### config.mk
export PLATFORM = asap7
export DESIGN_NAME = fetch_queue_flat
export DESIGN_NICKNAME = d
export VERILOG_FILES = /design/src/rtl/fetch_queue_if.sv /design/src/rtl/fetch_queue.sv /design/src/flat_wrapper.sv
export SDC_FILE = /design/constraint.sdc
export NUM_CORES = 1
export LEC_CHECK = 0
export BUFFER_PORTS_ARGS = -buffer_cell BUFx2_ASAP7_75t_R
export CORE_ASPECT_RATIO = 1.4
export CORE_MARGIN = 3
export CORE_UTILIZATION = 40
export CORNER = BC
export CTS_CLUSTER_SIZE = 8
export DETAILED_ROUTE_END_ITERATION = 12
export GPL_TIMING_DRIVEN = 0
export PLACE_DENSITY = 0.68
export SLEW_MARGIN = 25
export SYNTH_ARGS = -nofsm -noshare
export SYNTH_HDL_FRONTEND = slang
export SYNTH_SLANG_ARGS = --single-unit
### constraint.sdc
# times in ps, capacitances in fF
create_clock -name clk -period 426 [get_ports clk]
set_input_delay 85.2 -clock clk [delete_from_list [all_inputs] [get_ports clk]]
set_output_delay 85.2 -clock clk [all_outputs]
set_load 0.5 [all_outputs]
### src/rtl/fetch_queue_if.sv
// Fetch-queue bus bundle: instruction-memory read port plus the head-of-queue
// handshake towards the IF/ID register.
interface fetch_queue_if #(
  parameter int ADDR_W  = 16,
  parameter int INSTR_W = 16
);
  logic               im_rd_en;
  logic [ADDR_W-1:0]  im_addr;
  logic [INSTR_W-1:0] im_instr;

  // Head handshake: out_valid says the head entry is present and stable;
  // it is consumed on a rising edge where out_valid && out_ready are both high.
  // out_valid never depends on out_ready; out_ready may depend on out_valid.
  logic               out_valid;
  logic [INSTR_W-1:0] out_instr;
  logic [ADDR_W-1:0]  out_pc_plus1;
  logic               out_ready;

  modport master (
    output im_rd_en, im_addr, out_valid, out_instr, out_pc_plus1,
    input  im_instr, out_ready
  );

  modport slave (
    input  im_rd_en, im_addr, out_valid, out_instr, out_pc_plus1,
    output im_instr, out_ready
  );
endinterface

### src/rtl/fetch_queue.sv
// Prefetching instruction-fetch queue: issues reads to a 1-cycle synchronous
// instruction memory and buffers {instr, pc+1} entries ahead of IF/ID.
module fetch_queue #(
  parameter int               ADDR_W   = 16,
  parameter int               INSTR_W  = 16,
  parameter int               DEPTH    = 4,
  parameter logic [ADDR_W-1:0] RESET_PC = '0
) (
  input  logic                     clk,
  input  logic                     rst,
  input  logic                     redirect,
  input  logic [ADDR_W-1:0]        redirect_pc,
  input  logic                     halt,
  fetch_queue_if.master            bus,
  output logic [$clog2(DEPTH):0]   count,
  output logic [ADDR_W-1:0]        fetch_pc
);
  localparam int PTR_W = $clog2(DEPTH);
  localparam int CNT_W = PTR_W + 1;
  localparam int OCC_W = CNT_W + 1;

  logic [INSTR_W-1:0] instr_mem [DEPTH];
  logic [ADDR_W-1:0]  pc1_mem   [DEPTH];

  logic [PTR_W-1:0]   rd_ptr;
  logic [PTR_W-1:0]   wr_ptr;
  logic               inflight;
  logic [ADDR_W-1:0]  inflight_pc;

  logic               pop;
  logic               push;
  logic               issue;
  logic [OCC_W-1:0]   occupancy;

  // A read is only issued when a slot is guaranteed for its response,
  // counting the entry still in flight and the one leaving this cycle.
  always_comb begin
    pop       = (count != '0) && bus.out_ready && !redirect;
    push      = inflight && !redirect;
    occupancy = OCC_W'(count) + OCC_W'(inflight) - OCC_W'(pop);
    issue     = !rst && !halt && !redirect && (occupancy < OCC_W'(DEPTH));
  end

  always_ff @(posedge clk) begin
    if (rst) begin
      fetch_pc    <= RESET_PC;
      count       <= '0;
      rd_ptr      <= '0;
      wr_ptr      <= '0;
      inflight    <= 1'b0;
      inflight_pc <= '0;
    end else if (redirect) begin
      // Flush: the queue empties and any response in flight is dropped.
      fetch_pc <= redirect_pc;
      count    <= '0;
      rd_ptr   <= wr_ptr;
      inflight <= 1'b0;
    end else begin
      if (push) wr_ptr <= wr_ptr + PTR_W'(1);
      if (pop)  rd_ptr <= rd_ptr + PTR_W'(1);
      if (push && !pop)      count <= count + CNT_W'(1);
      else if (pop && !push) count <= count - CNT_W'(1);
      inflight <= issue;
      if (issue) begin
        fetch_pc    <= fetch_pc + ADDR_W'(1);
        inflight_pc <= fetch_pc;
      end
    end
  end

  // Storage carries no reset; validity is tracked by count alone.
  always_ff @(posedge clk) begin
    if (!rst && push) begin
      instr_mem[wr_ptr] <= bus.im_instr;
      pc1_mem[wr_ptr]   <= inflight_pc + ADDR_W'(1);
    end
  end

  assign bus.im_rd_en     = issue;
  assign bus.im_addr      = fetch_pc;
  assign bus.out_valid    = (count != '0);
  assign bus.out_instr    = instr_mem[rd_ptr];
  assign bus.out_pc_plus1 = pc1_mem[rd_ptr];
endmodule
### src/flat_wrapper.sv
// flat-port wrapper written by rule: the top's interface ports become plain ports
module fetch_queue_flat 
#(
  parameter int               ADDR_W   = 16,
  parameter int               INSTR_W  = 16,
  parameter int               DEPTH    = 4,
  parameter logic [ADDR_W-1:0] RESET_PC = '0
)
  (clk, rst, redirect, redirect_pc, halt, count, fetch_pc, bus_im_rd_en, bus_im_addr, bus_out_valid, bus_out_instr, bus_out_pc_plus1, bus_im_instr, bus_out_ready);
  fetch_queue_if #(.ADDR_W(ADDR_W), .INSTR_W(INSTR_W)) bus_i ();
  input  logic clk;
  input  logic rst;
  input  logic redirect;
  input  logic [ADDR_W-1:0] redirect_pc;
  input  logic halt;
  output logic [$clog2(DEPTH):0] count;
  output logic [ADDR_W-1:0] fetch_pc;
  output wire logic [$bits(bus_i.im_rd_en)-1:0] bus_im_rd_en;
  output wire logic [$bits(bus_i.im_addr)-1:0] bus_im_addr;
  output wire logic [$bits(bus_i.out_valid)-1:0] bus_out_valid;
  output wire logic [$bits(bus_i.out_instr)-1:0] bus_out_instr;
  output wire logic [$bits(bus_i.out_pc_plus1)-1:0] bus_out_pc_plus1;
  input wire logic [$bits(bus_i.im_instr)-1:0] bus_im_instr;
  input wire logic [$bits(bus_i.out_ready)-1:0] bus_out_ready;
  assign bus_im_rd_en = bus_i.im_rd_en;
  assign bus_im_addr = bus_i.im_addr;
  assign bus_out_valid = bus_i.out_valid;
  assign bus_out_instr = bus_i.out_instr;
  assign bus_out_pc_plus1 = bus_i.out_pc_plus1;
  assign bus_i.im_instr = bus_im_instr;
  assign bus_i.out_ready = bus_out_ready;
  fetch_queue #(.ADDR_W(ADDR_W), .INSTR_W(INSTR_W), .DEPTH(DEPTH), .RESET_PC(RESET_PC)) u_core (.clk(clk), .rst(rst), .redirect(redirect), .redirect_pc(redirect_pc), .halt(halt), .bus(bus_i), .count(count), .fetch_pc(fetch_pc));
endmodule
* After elaboration in Yosys (flattened, before gate mapping)
Memory sizes are Yosys's and may differ from the RTL's. A register that Yosys moved wholly into a read port is not among the register bits.
Index checks and enable logic that the tools add are counted.
** Storage, ports and cells
- Flip-flop bits (word level) :: 40
- Memories kept :: 2
- Memory bits (writable) :: 128
- Logic and storage cells :: 51
** Cells by class
- Bitwise operators :: 1
- Muxes and demuxes :: 12
- Reduce and logical (&&, ||, !) cells :: 21
- Order comparisons :: 1
- Add/subtract/negate cells :: 8
** Memory list
- u_core.instr_mem :: words 4, width 16, read ports 1, clocked after Yosys merged registers in 1, write ports 1, line fetch_queue.sv:22 : logic [INSTR_W-1:0] instr_mem [DEPTH];
- u_core.pc1_mem :: words 4, width 16, read ports 1, clocked after Yosys merged registers in 1, write ports 1, line fetch_queue.sv:23 : logic [ADDR_W-1:0] pc1_mem [DEPTH];
** Operators by type and width (number)
- adder 16 x 1 -> 16 bit (second input constant) :: 2
- 2-to-1 mux 16 bit :: 2
- 2-to-1 mux 2 bit :: 6
- logical AND 1 bit :: 9
- 2-to-1 mux 3 bit :: 2
- nonzero test 2 bit :: 3
- zero test 1 bit :: 5
- adder 2 x 1 -> 2 bit (second input constant) :: 2
- adder 3 x 1 -> 4 bit :: 1
- < comparator 4 x 3 -> 1 bit (second input constant) :: 1
- AND reduction 2 bit :: 2
- subtractor 4 x 1 -> 4 bit :: 1
- adder 3 x 1 -> 3 bit (second input constant) :: 1
- nonzero test 3 bit :: 1
- subtractor 3 x 1 -> 3 bit (second input constant) :: 1
- 2-to-1 mux 1 bit :: 2
- OR reduction 2 bit :: 1
- inverter 1 bit :: 1

* Logic depth before layout (Yosys ltp)
Gate-level depths: netlist (run 1).
- Depth after elaboration :: 8
- Mapped depth :: 9
- Depth with buffers taken out :: 6

* Worst setup path before layout (run 1)
Ideal clock, no wire load.
- Path type :: input to output
- Start :: in redirect
- End :: out bus_im_rd_en
- Slack :: 141.6 ps
- Stages :: 7
- Buffers on the path :: 2
- Data required time :: 340.8 ps
- Arrival :: 199.2 ps
- Cells stage by stage :: INVx1 -> AND4x1 -> AO221x1 -> BUFx3 -> NAND2x2 -> INVx2 -> BUFx4f
** Between the ends
- Cells in the longest elaborated chain, start to end :: 5
- Elaborated cells between the ends (all ways) :: 6
** Ends and longest elaborated chain
- start, declared :: line flat_wrapper.sv:13 : input logic redirect;
- zero test 1 bit * :: line fetch_queue.sv:38, fetch_queue.sv:41
- logical AND 1 bit :: line fetch_queue.sv:38 : pop = (count != '0) && bus.out_ready && !redirect;
- subtractor 4 x 1 -> 4 bit :: line fetch_queue.sv:40 : occupancy = OCC_W'(count) + OCC_W'(inflight) - OCC_W'(pop);
- < comparator 4 x 3 -> 1 bit :: line fetch_queue.sv:41 : issue = !rst && !halt && !redirect && (occupancy < OCC_W'(DEPTH));
- logical AND 1 bit * :: line fetch_queue.sv:41
- end, declared :: line flat_wrapper.sv:18 : output wire logic [$bits(bus_i.im_rd_en)-1:0] bus_im_rd_en;
Mark *: on every way between the ends. The rest lies on a longest branch, timed or not.

* Worst setup path after layout (run 1)
- Start :: reg u_core.count[1]
- End :: out bus_im_rd_en
** Between the ends
- Cells in the longest elaborated chain, start to end :: 6
- Elaborated cells between the ends (all ways) :: 7
** Ends and longest elaborated chain
- start, declared :: line fetch_queue.sv:15 : output logic [$clog2(DEPTH):0] count,
- start signal, assigned :: line fetch_queue.sv:61 : if (push && !pop) count <= count + CNT_W'(1);
- start signal, assigned :: line fetch_queue.sv:62 : else if (pop && !push) count <= count - CNT_W'(1);
- parallel branches: the longest is 3 deep, another holds adder 3 x 1 -> 4 bit
- subtractor 4 x 1 -> 4 bit * :: line fetch_queue.sv:40
- < comparator 4 x 3 -> 1 bit * :: line fetch_queue.sv:41
- logical AND 1 bit * :: line fetch_queue.sv:41
Every way passes the cells marked *.

==> impl_metrics.json, run 1 <==
{
  "result_of_the_run": "completed",
  "postSynth.topFlopCell": "DFFHQNx1",
  "stdcell_count": 1273,
  "design_power_total_mw": 1.48,
  "mostFrequentLayoutCell": "BUFx2",
  "synth_area_per_cell_sq_um": 0.123,
  "worst-slew-pin-transition_ps": 53.6,
  "synthesis.area_sq_um": 121,
  "r2r_setup_slack_ps": 199,
  "fin_crit_sh": 0.818,
  "drive_above_1_share": 0.365,
  "tritoncts.num_buffers": 17,
  "std_cell_rows": 75,
  "max_cap_viol_count": 0,
  "worstSetupPathType": "reg -> out",
  "cts_setup_buffers": 0,
  "critical_path.max_stage_delay_ps": 35,
  "grt_pass1_wl_mm": 4.34,
  "reg2regPathDepth": 5,
  "dr_wl_m3_mm": 1.42,
  "post-route-worst-setup-slack_ps": 77.7,
  "dpl.hpwl_mm": 2.18,
  "synthesis.instances": 989,
  "clk_path_buf_depth": 2,
  "final-setup-viol-count": 0,
  "drt-m2-wl_mm": 1.08,
  "worstHoldPathCells": 2,
  "final-hold-violation-count": 0,
  "place.detailed.instances": 1243,
  "coreArea_sq_um": 297,
  "fp.dieArea_sq_um": 551,
  "die-width_microns": 20.7,
  "worst_setup_hold_path_clk_slew_ps": 14,
  "numClockSinks": 170,
  "crit_path_max_fanout": 10,
  "first_global_vias": 7968,
  "routed_wire_length_per_instance_microns": 2.25,
  "cellLeakagePower_nw": 91.9,
  "part_of_the_yosys_area_used_for_sequential_elements": 0.409,
  "fillCellCount": 1507,
  "synthesis.nets": 1026,
  "finalSetupTns_ps": 0,
  "crit_path_start_kind": "flip-flop",
  "netlist-cell-type-count": 37,
  "layout.cells.most_common_list": "BUFx2, AO21x1, DFFHQNx1",
  "vdd.ir_drop.worst_v": 0.00448,
  "cts-resized-gates": 0,
  "worst_ep_required_time_ps": 341,
  "cts.root.buffer_cell": "BUFx4",
  "post-route-drc-count": 0,
  "cp_data_arrival_time_ps": 263,
  "gr-usage-all-layers": 0.0620,
  "final.setup_skew_ps": 4.17,
  "layout-area-overhead-vs-synth_pct": 14.4,
  "postLayoutCellArea_sq_um": 139,
  "holdCritPathClass": "in -> reg",
  "setup.worst_path.end_class": "output pin",
  "worstHoldStart": "bus_im_instr[10]",
  "detail_route_m4_wl_microns": 312,
  "timing.final.crit_period_ps": 348,
  "tritoncts": "built",
  "fmax_ghz": 2.87,
  "firstDrtPassIters": 4,
  "dr_total_vias": 8687,
  "critical-path-top-delay-family": "buffers and inverters",
  "initial_cell_density_of_the_core": 0.408,
  "yosysWarnings": 1,
  "cts_hold_buf": 0,
  "wirelength_mm": 2.87,
  "cp_cell_sequence": "BUFx2 -> OR2x2 -> AO21x1 -> AO221x1 -> BUFx3 -> NAND2x2 -> INVx2 -> BUFx4f -> BUFx2",
  "detailedPlace.worstSlack_ps": 91.2,
  "worst-path-buf-inv": 5,
  "dpl_cell_area_sq_um": 133,
  "timing.hold.worst_endpoint": "u_core.instr_mem[2][10]",
  "rsz0062_at_grt": "no",
  "io_buffer_count": 104,
  "finish.utilization": 0.467,
  "initialDrtViolationCount": 116,
  "cp_common_cell": "BUFx2",
  "ys_ff_latch": 170,
  "die_height_microns": 26.6,
  "cellPowerDensity_nw_per_um2": 10700,
  "crit_path_start": "u_core.count[1]",
  "ant_nets": 0,
  "clock_network_latency_to_the_later_pin_of_the_worst_skew_pair_ps": 63,
  "critical_path.slowest_cell": "DFFHQNx1",
  "regToRegStartpoint": "u_core.inflight_pc[1]",
  "post_drt_via_cell_ratio": 6.82,
  "antenna_cells_inserted": 0,
  "h-tree-depth": 4,
  "place_congestion": 0.525,
  "final-max-slew-violation-count": 0,
  "grt.overflow.total": 0,
  "whs_ps": 38.9,
  "worst_r2r_endpoint": "u_core.pc1_mem[1][15]",
  "top_level_ports": 106,
  "async_reset_ff_frac": 0,
  "layout.nets": 1149,
  "max_slew_margin": 0.833,
  "grt_max_degree": 17
}
-- layout make-up --
class / count / area, sq um / share of cell area
Buffer: 87 / 6.47 / 0.0466
Clock buffer: 27 / 5.28 / 0.0380
Clock inverter: 3 / 0.219 / 0.00158
Inverter: 109 / 4.78 / 0.0345
Multi-Input combinational cell: 623 / 60.5 / 0.436
Sequential cell: 170 / 49.6 / 0.357
Tap cell: 150 / 4.37 / 0.0315
Timing Repair Buffer: 104 / 7.58 / 0.0546
-- state kept, by name, indices dropped and copies added, names as in the netlist, named ones only --
signal	cells
u_core.inflight	1
u_core.instr_mem	64
u_core.pc1_mem	64
u_core.count	3
u_core.inflight_pc	16
u_core.rd_ptr	2
u_core.wr_ptr	2
u_core.bus.im_addr	16
-- kinds of logic (layout without fill, tap and decap cells) --
family	count (synthesis)	in the layout	share of synthesized area
AND/OR/NAND/NOR	310	310	0.230
AO/OA/AOI/OAI	298	298	0.249
buffers and inverters	196	330	0.0928
flip-flops	170	170	0.409
XOR/XNOR	15	15	0.0201
-- worst max path at each step --
stage,to,cells after the start
final,bus_im_rd_en,9
after global routing,bus_im_rd_en,9
after CTS,bus_im_rd_en,9
after detailed placement,bus_im_rd_en,9
after global placement,bus_im_rd_en,9
after floorplan,bus_im_rd_en,7
-- power by group --
part / internal (mW) / switching (mW)
Sequential: 0.669 / 0.0283
Clock: 0.344 / 0.224
Combinational: 0.126 / 0.0880
Total: 1.14 / 0.340
-- metal layers --
layer / vias up / share of wire / track usage
M4: 52 / 0.11 / 0.0285
M7: - / 0 / 0
M2: 4695 / 0.37 / 0.127
M5: 0 / 0.020 / 0.0149
M6: 0 / 0 / 0
M3: 411 / 0.50 / 0.129
M1: 3529 / - / -
-- Yosys cell counts (all sizes together), types with 11 or more instances --
cell | number | area [sq um]
AO21 | 189 | 16.6
DFFHQN | 170 | 49.6
NOR2 | 114 | 9.97
INV | 109 | 4.78
BUF | 87 | 6.47
AND2 | 76 | 6.65
OA211 | 52 | 6.07
NAND2 | 39 | 3.47
OR3 | 33 | 2.93
AO32 | 17 | 1.98
OA21 | 15 | 1.53
OR2 | 14 | 1.22
OR4 | 13 | 1.36
XNOR2 | 11 | 1.79
No activity file was read; power rests on OpenSTA's default activity.
==> inputs of run 2 (changes only) <==
PLACE_DENSITY = 0.7   (was 0.68)
clock period = 280 ps   (was 426 ps; I/O delays follow)
==> run 2 against run 1 <==
Critical path depth down 2. Final cell count up 0.71%. Global-route usage about the same. Via count up 1.3%. Wire length unchanged. Core utilization up 0.57 points. Die area unchanged. Combinational power up 53%. Sequential cell count unchanged. Non-clock buffer count up 7. Clock-buffer cell count down 3.
==> impl_metrics.json, run 2 (synthesis results as in run 1) <==
{
  "result_of_the_run": "completed",
  "whs_ps": 7.60,
  "tritoncts.num_buffers": 17,
  "initialDrtViolationCount": 218,
  "layout.nets": 1156,
  "worstHoldStart": "bus_im_instr[2]",
  "place.detailed.instances": 1243,
  "firstDrtPassIters": 4,
  "largest_registers": "u_core.instr_mem: 64 flops, u_core.pc1_mem: 64 flops",
  "worst_ep_required_time_ps": 224,
  "h-tree-depth": 4,
  "place_congestion": 0.528,
  "grt_max_degree": 17,
  "gr-usage-all-layers": 0.0615,
  "fp.dieArea_sq_um": 551,
  "finish.utilization": 0.472,
  "postLayoutCellArea_sq_um": 141,
  "layout-area-overhead-vs-synth_pct": 15.8,
  "setup.worst_path.end_class": "output pin",
  "dpl.hpwl_mm": 2.16,
  "fin_crit_sh": 0.982,
  "grt_pass1_wl_mm": 4.37,
  "ant_nets": 0,
  "detailedPlace.worstSlack_ps": 3.38,
  "design_power_total_mw": 2.30,
  "worst-path-buf-inv": 3,
  "wirelength_mm": 2.87,
  "post_drt_via_cell_ratio": 6.86,
  "die-width_microns": 20.7,
  "cp_common_cell": "BUFx6f",
  "worstHoldPathCells": 2,
  "antenna_cells_inserted": 0,
  "std_cell_rows": 75,
  "holdCritPathClass": "in -> reg",
  "detail_route_m4_wl_microns": 340,
  "die_height_microns": 26.6,
  "grt.overflow.total": 0,
  "finalSetupTns_ps": 0,
  "reg2regPathDepth": 5,
  "layout.cells.most_common_list": "AO21x1, BUFx2, DFFHQNx1",
  "max_slew_margin": 0.842,
  "cp_data_arrival_time_ps": 219,
  "dr_total_vias": 8800,
  "drive_above_1_share": 0.371,
  "timing.hold.worst_endpoint": "u_core.instr_mem[2][2]",
  "top_level_ports": 106,
  "mostFrequentLayoutCell": "AO21x1",
  "critical_path.slowest_cell": "DFFHQNx1",
  "post-route-drc-count": 0,
  "rsz0062_at_grt": "yes",
  "final.setup_skew_ps": 5.24,
  "first_global_vias": 8136,
  "worst_setup_hold_path_clk_slew_ps": 13,
  "cellLeakagePower_nw": 94.7,
  "initial_cell_density_of_the_core": 0.408,
  "timing.final.crit_period_ps": 275,
  "crit_path_max_fanout": 4,
  "clock_network_latency_to_the_later_pin_of_the_worst_skew_pair_ps": 64,
  "tritoncts": "built",
  "final-max-slew-violation-count": 0,
  "critical-path-top-delay-family": "flip-flops",
  "r2r_setup_slack_ps": 53,
  "cp_cell_sequence": "OR2x2 -> AO21x1 -> AO221x1 -> BUFx6f -> NAND2x2 -> INVx4 -> BUFx6f",
  "dpl_cell_area_sq_um": 133,
  "regToRegStartpoint": "u_core.inflight_pc[1]",
  "max_cap_viol_count": 0,
  "io_buffer_count": 104,
  "cellPowerDensity_nw_per_um2": 16400,
  "routed_wire_length_per_instance_microns": 2.24,
  "dr_wl_m3_mm": 1.40,
  "vdd.ir_drop.worst_v": 0.00556,
  "stdcell_count": 1282,
  "critical_path.max_stage_delay_ps": 45,
  "worstSetupPathType": "reg -> out",
  "post-route-worst-setup-slack_ps": 4.90,
  "worst_r2r_endpoint": "u_core.pc1_mem[0][15]",
  "cts.root.buffer_cell": "BUFx4",
  "final-setup-viol-count": 0,
  "worst-slew-pin-transition_ps": 50.6,
  "drt-m2-wl_mm": 1.07,
  "final-hold-violation-count": 0,
  "clk_path_buf_depth": 2,
  "crit_path_start_kind": "flip-flop",
  "coreArea_sq_um": 297,
  "numClockSinks": 170,
  "fmax_ghz": 3.64
}
[run 2: changes by cell type in the layout (fill, tap and decap cells not counted), sizes merged]
cell,previous run,this run
BUF,218,222
CKINVDC,0,1
INV,112,116
[run 2: per-layer routing]
| layer | GRT usage | part of all wire | vias to the layer above |
|---|---|---|---|
| M7 | 0 | 0 | - |
| M6 | 0 | 0 | 0 |
| M5 | 0.0126 | 0.018 | 0 |
| M4 | 0.0285 | 0.12 | 45 |
| M3 | 0.127 | 0.49 | 424 |
| M2 | 0.130 | 0.37 | 4786 |
| M1 | - | - | 3545 |
[run 2: report_power, final]
group | leakage (nW) | switching (mW) | internal [mW] | total [mW]
Clock | 5.52 | 0.378 | 0.534 | 0.912
Sequential | 25.8 | 0.0435 | 1.02 | 1.06
Combinational | 63.4 | 0.135 | 0.192 | 0.327
[run 2: worst max path at each step]
stage                               start      endpoint  depth (start not counted)
final                     u_core.count[0]  bus_im_rd_en                          7
after global routing      u_core.count[0]  bus_im_rd_en                          7
after CTS                 u_core.count[1]  bus_im_rd_en                          8
after detailed placement         redirect  bus_im_rd_en                          9
after global placement           redirect  bus_im_rd_en                          9
after floorplan                  redirect  bus_im_rd_en                          7
[run 2: final cells by class]
| cell class | instances | area [sq um] |
|---|---|---|
| clock inverter | 8 | 1.01 |
| tap | 150 | 4.37 |
| buffer | 84 | 6.59 |
| timing repair buffer | 114 | 8.53 |
| clock buffer | 24 | 5.09 |
| fill | 1530 | 157 |
| inverter | 109 | 4.81 |
| sequential | 170 | 49.6 |
| multi-input combinational | 623 | 60.5 |
[run 2: repair_timing]
action,4_1_cts,5_1_grt
endpoints found under the setup margin,31,16
pin swaps,1,2
setup buffers,6,4
resized for setup,16,7
hold buffers,0,0
==> inputs of run 3 (changes only) <==
CORE_MARGIN = 1.2   (was 3)
SLEW_MARGIN = 20   (was 25)
==> run 3 against run 2 <==
Combinational power barely moved. Final area shrank 0.84%. Critical path depth is 2 lower. Via count down 0.31%. Sequential cell count stayed put. Sequential power about the same. Critical path type unchanged. Clock skew down 0.32 ps. Clock-buffer cell count decreased by 1. Final cell count down 0.39%.
==> impl_metrics.json, run 3 (synthesis results as in run 1) <==
{
  "gr-usage-m4": 0.0246,
  "numClockSinks": 170,
  "internal_power_mw": 1.68,
  "fp.dieArea_sq_um": 394,
  "cp_cell_sequence": "INVx1 -> BUFx2 -> OA211x2 -> AO21x1 -> BUFx2",
  "final-hold-violation-count": 0,
  "first_global_vias": 8344,
  "firstDrtPassIters": 4,
  "die-width_microns": 17.1,
  "max_cap_viol_count": 0,
  "initialDrtViolationCount": 148,
  "cellPowerDensity_nw_per_um2": 15900,
  "io_buffer_count": 104,
  "wirelength_mm": 2.72,
  "critical_path.max_stage_delay_ps": 46,
  "grt_pass1_wl_mm": 4.22,
  "crit_path_max_fanout": 10,
  "postLayoutCellArea_sq_um": 139,
  "regToRegStartpoint": "u_core.inflight_pc[1]",
  "layout.cells.most_common_list": "AO21x1, BUFx2, DFFHQNx1",
  "critical_path.slowest_cell": "DFFHQNx2",
  "post-route-worst-setup-slack_ps": 7.39,
  "cp_data_arrival_time_ps": 217,
  "fillCellCount": 1551,
  "switching_share": 0.243,
  "dr_total_vias": 8773,
  "result_of_the_run": "completed",
  "std_cell_rows": 75,
  "gr-usage-all-layers": 0.0830,
  "worstHoldPathCells": 2,
  "netSwitchingPower_uw": 539,
  "share_clk_of_total_power": 0.375,
  "worst_ep_required_time_ps": 224,
  "post_drt_via_cell_ratio": 6.87,
  "finish.utilization": 0.470,
  "coreArea_sq_um": 296,
  "layout.nets": 1152,
  "layout-area-overhead-vs-synth_pct": 14.8,
  "cellLeakagePower_nw": 93.6,
  "final-max-slew-violation-count": 0,
  "h-tree-depth": 4,
  "crit_path_start_kind": "flip-flop",
  "final.setup_skew_ps": 4.92,
  "detailedPlace.worstSlack_ps": 3.63,
  "max_slew_margin": 0.843,
  "grt_max_degree": 17,
  "rsz0062_at_grt": "yes",
  "worst_setup_hold_path_clk_slew_ps": 13,
  "place_congestion": 0.520,
  "initial_cell_density_of_the_core": 0.409,
  "worstHoldStart": "bus_im_instr[14]",
  "cp_common_cell": "BUFx2",
  "drive_above_1_share": 0.368,
  "worstSetupPathType": "reg -> out",
  "globalRoutem3Util": 0.183,
  "whs_ps": 9.89,
  "setup.worst_path.end_class": "output pin",
  "grt.overflow.total": 0,
  "design_power_total_mw": 2.22,
  "fin_crit_sh": 0.974,
  "tritoncts.num_buffers": 17,
  "vdd.ir_drop.worst_v": 0.00555,
  "fmax_ghz": 3.67,
  "worst-slew-pin-transition_ps": 50.3,
  "clk_path_buf_depth": 2,
  "holdCritPathClass": "in -> reg",
  "combinationalPowerShare": 0.147,
  "globalRoutem2Util": 0.174,
  "cts.root.buffer_cell": "BUFx4",
  "routed_wire_length_per_instance_microns": 2.13,
  "cts_hold_buf": 0,
  "final-setup-viol-count": 0,
  "top_level_ports": 106,
  "mostFrequentLayoutCell": "AO21x1",
  "clock_network_latency_to_the_later_pin_of_the_worst_skew_pair_ps": 64,
  "p_seq_frac": 0.479,
  "ant_nets": 0,
  "grt.busiest_layer": "M3",
  "die_height_microns": 23.0,
  "post-route-drc-count": 0,
  "tritoncts": "built",
  "largest_registers": "u_core.instr_mem: 64 flops, u_core.pc1_mem: 64 flops",
  "dpl.hpwl_mm": 2.00,
  "antenna_cells_inserted": 0,
  "dpl_cell_area_sq_um": 133,
  "reg2regPathDepth": 5,
  "timing.final.crit_period_ps": 273
}
[run 3: cell count changes in the layout (fill, tap and decap cells not counted), sizes merged]
cell / delta
INV: +1
BUF: -5
CKINVDC: -1
[run 3: worst max-delay path: cells and delay by family, from the launching register on]
| kind | cells | cell delay [ps] |
|---|---|---|
| flops | 1 | 46 |
| compound gates | 2 | 50 |
| buf+inv | 3 | 56 |
[run 3: path summary, 6_finish.rpt]
| kind | end | slack (ps) |
|---|---|---|
| setup / recovery | bus_out_pc_plus1[4] | 7 |
| setup reg to reg | u_core.pc1_mem[1][15] | 53 |
| hold reg to reg | u_core.pc1_mem[3][12] | 45 |
| hold / removal | u_core.instr_mem[2][14] | 10 |
[run 3: power groups by stage]
stage | logic (mW) | registers (mW) | clock network, mW
floorplan | 0.238 | 1.09 | 0
global placement | 0.323 | 1.09 | 0
detailed placement | 0.325 | 1.09 | 0
CTS | 0.328 | 1.06 | 0.836
global route | 0.343 | 1.06 | 0.862
finish | 0.325 | 1.06 | 0.830
[run 3: per-layer routing]
layer | up-vias | wire length [microns] | part of all wire
M3 | 473 | 1410 | 0.52
M1 | 3536 | - | -
M7 | - | 0 | 0
M2 | 4708 | 1020 | 0.38
M4 | 56 | 234 | 0.086
M6 | 0 | 0 | 0
M5 | 0 | 49 | 0.018
[run 3: what timing repair did]
action / 4_1_cts / 5_1_grt
setup buffers: 5 / 1
pin swaps: 1 / 1
setup endpoints to repair: 31 / 30
resized for setup: 11 / 15
[run 3: per-stage QoR]
step	TNS, ps	instances
after floorplan	0	989
after global placement	0	1243
after detailed placement	0	1243
after CTS	-2.68	1278
after global routing	-1.06	1277
final	0	1277
[run 3: final cells by class]
cell class | instances | area (sq um) | share of cell area
multi-input combinational | 623 | 60.5 | 0.434
buffer | 84 | 6.72 | 0.0482
tap | 150 | 4.37 | 0.0314
clock inverter | 8 | 0.685 | 0.00492
inverter | 109 | 4.80 | 0.0344
timing repair buffer | 110 | 8.11 | 0.0582
clock buffer | 23 | 4.53 | 0.0325
sequential | 170 | 49.6 | 0.356
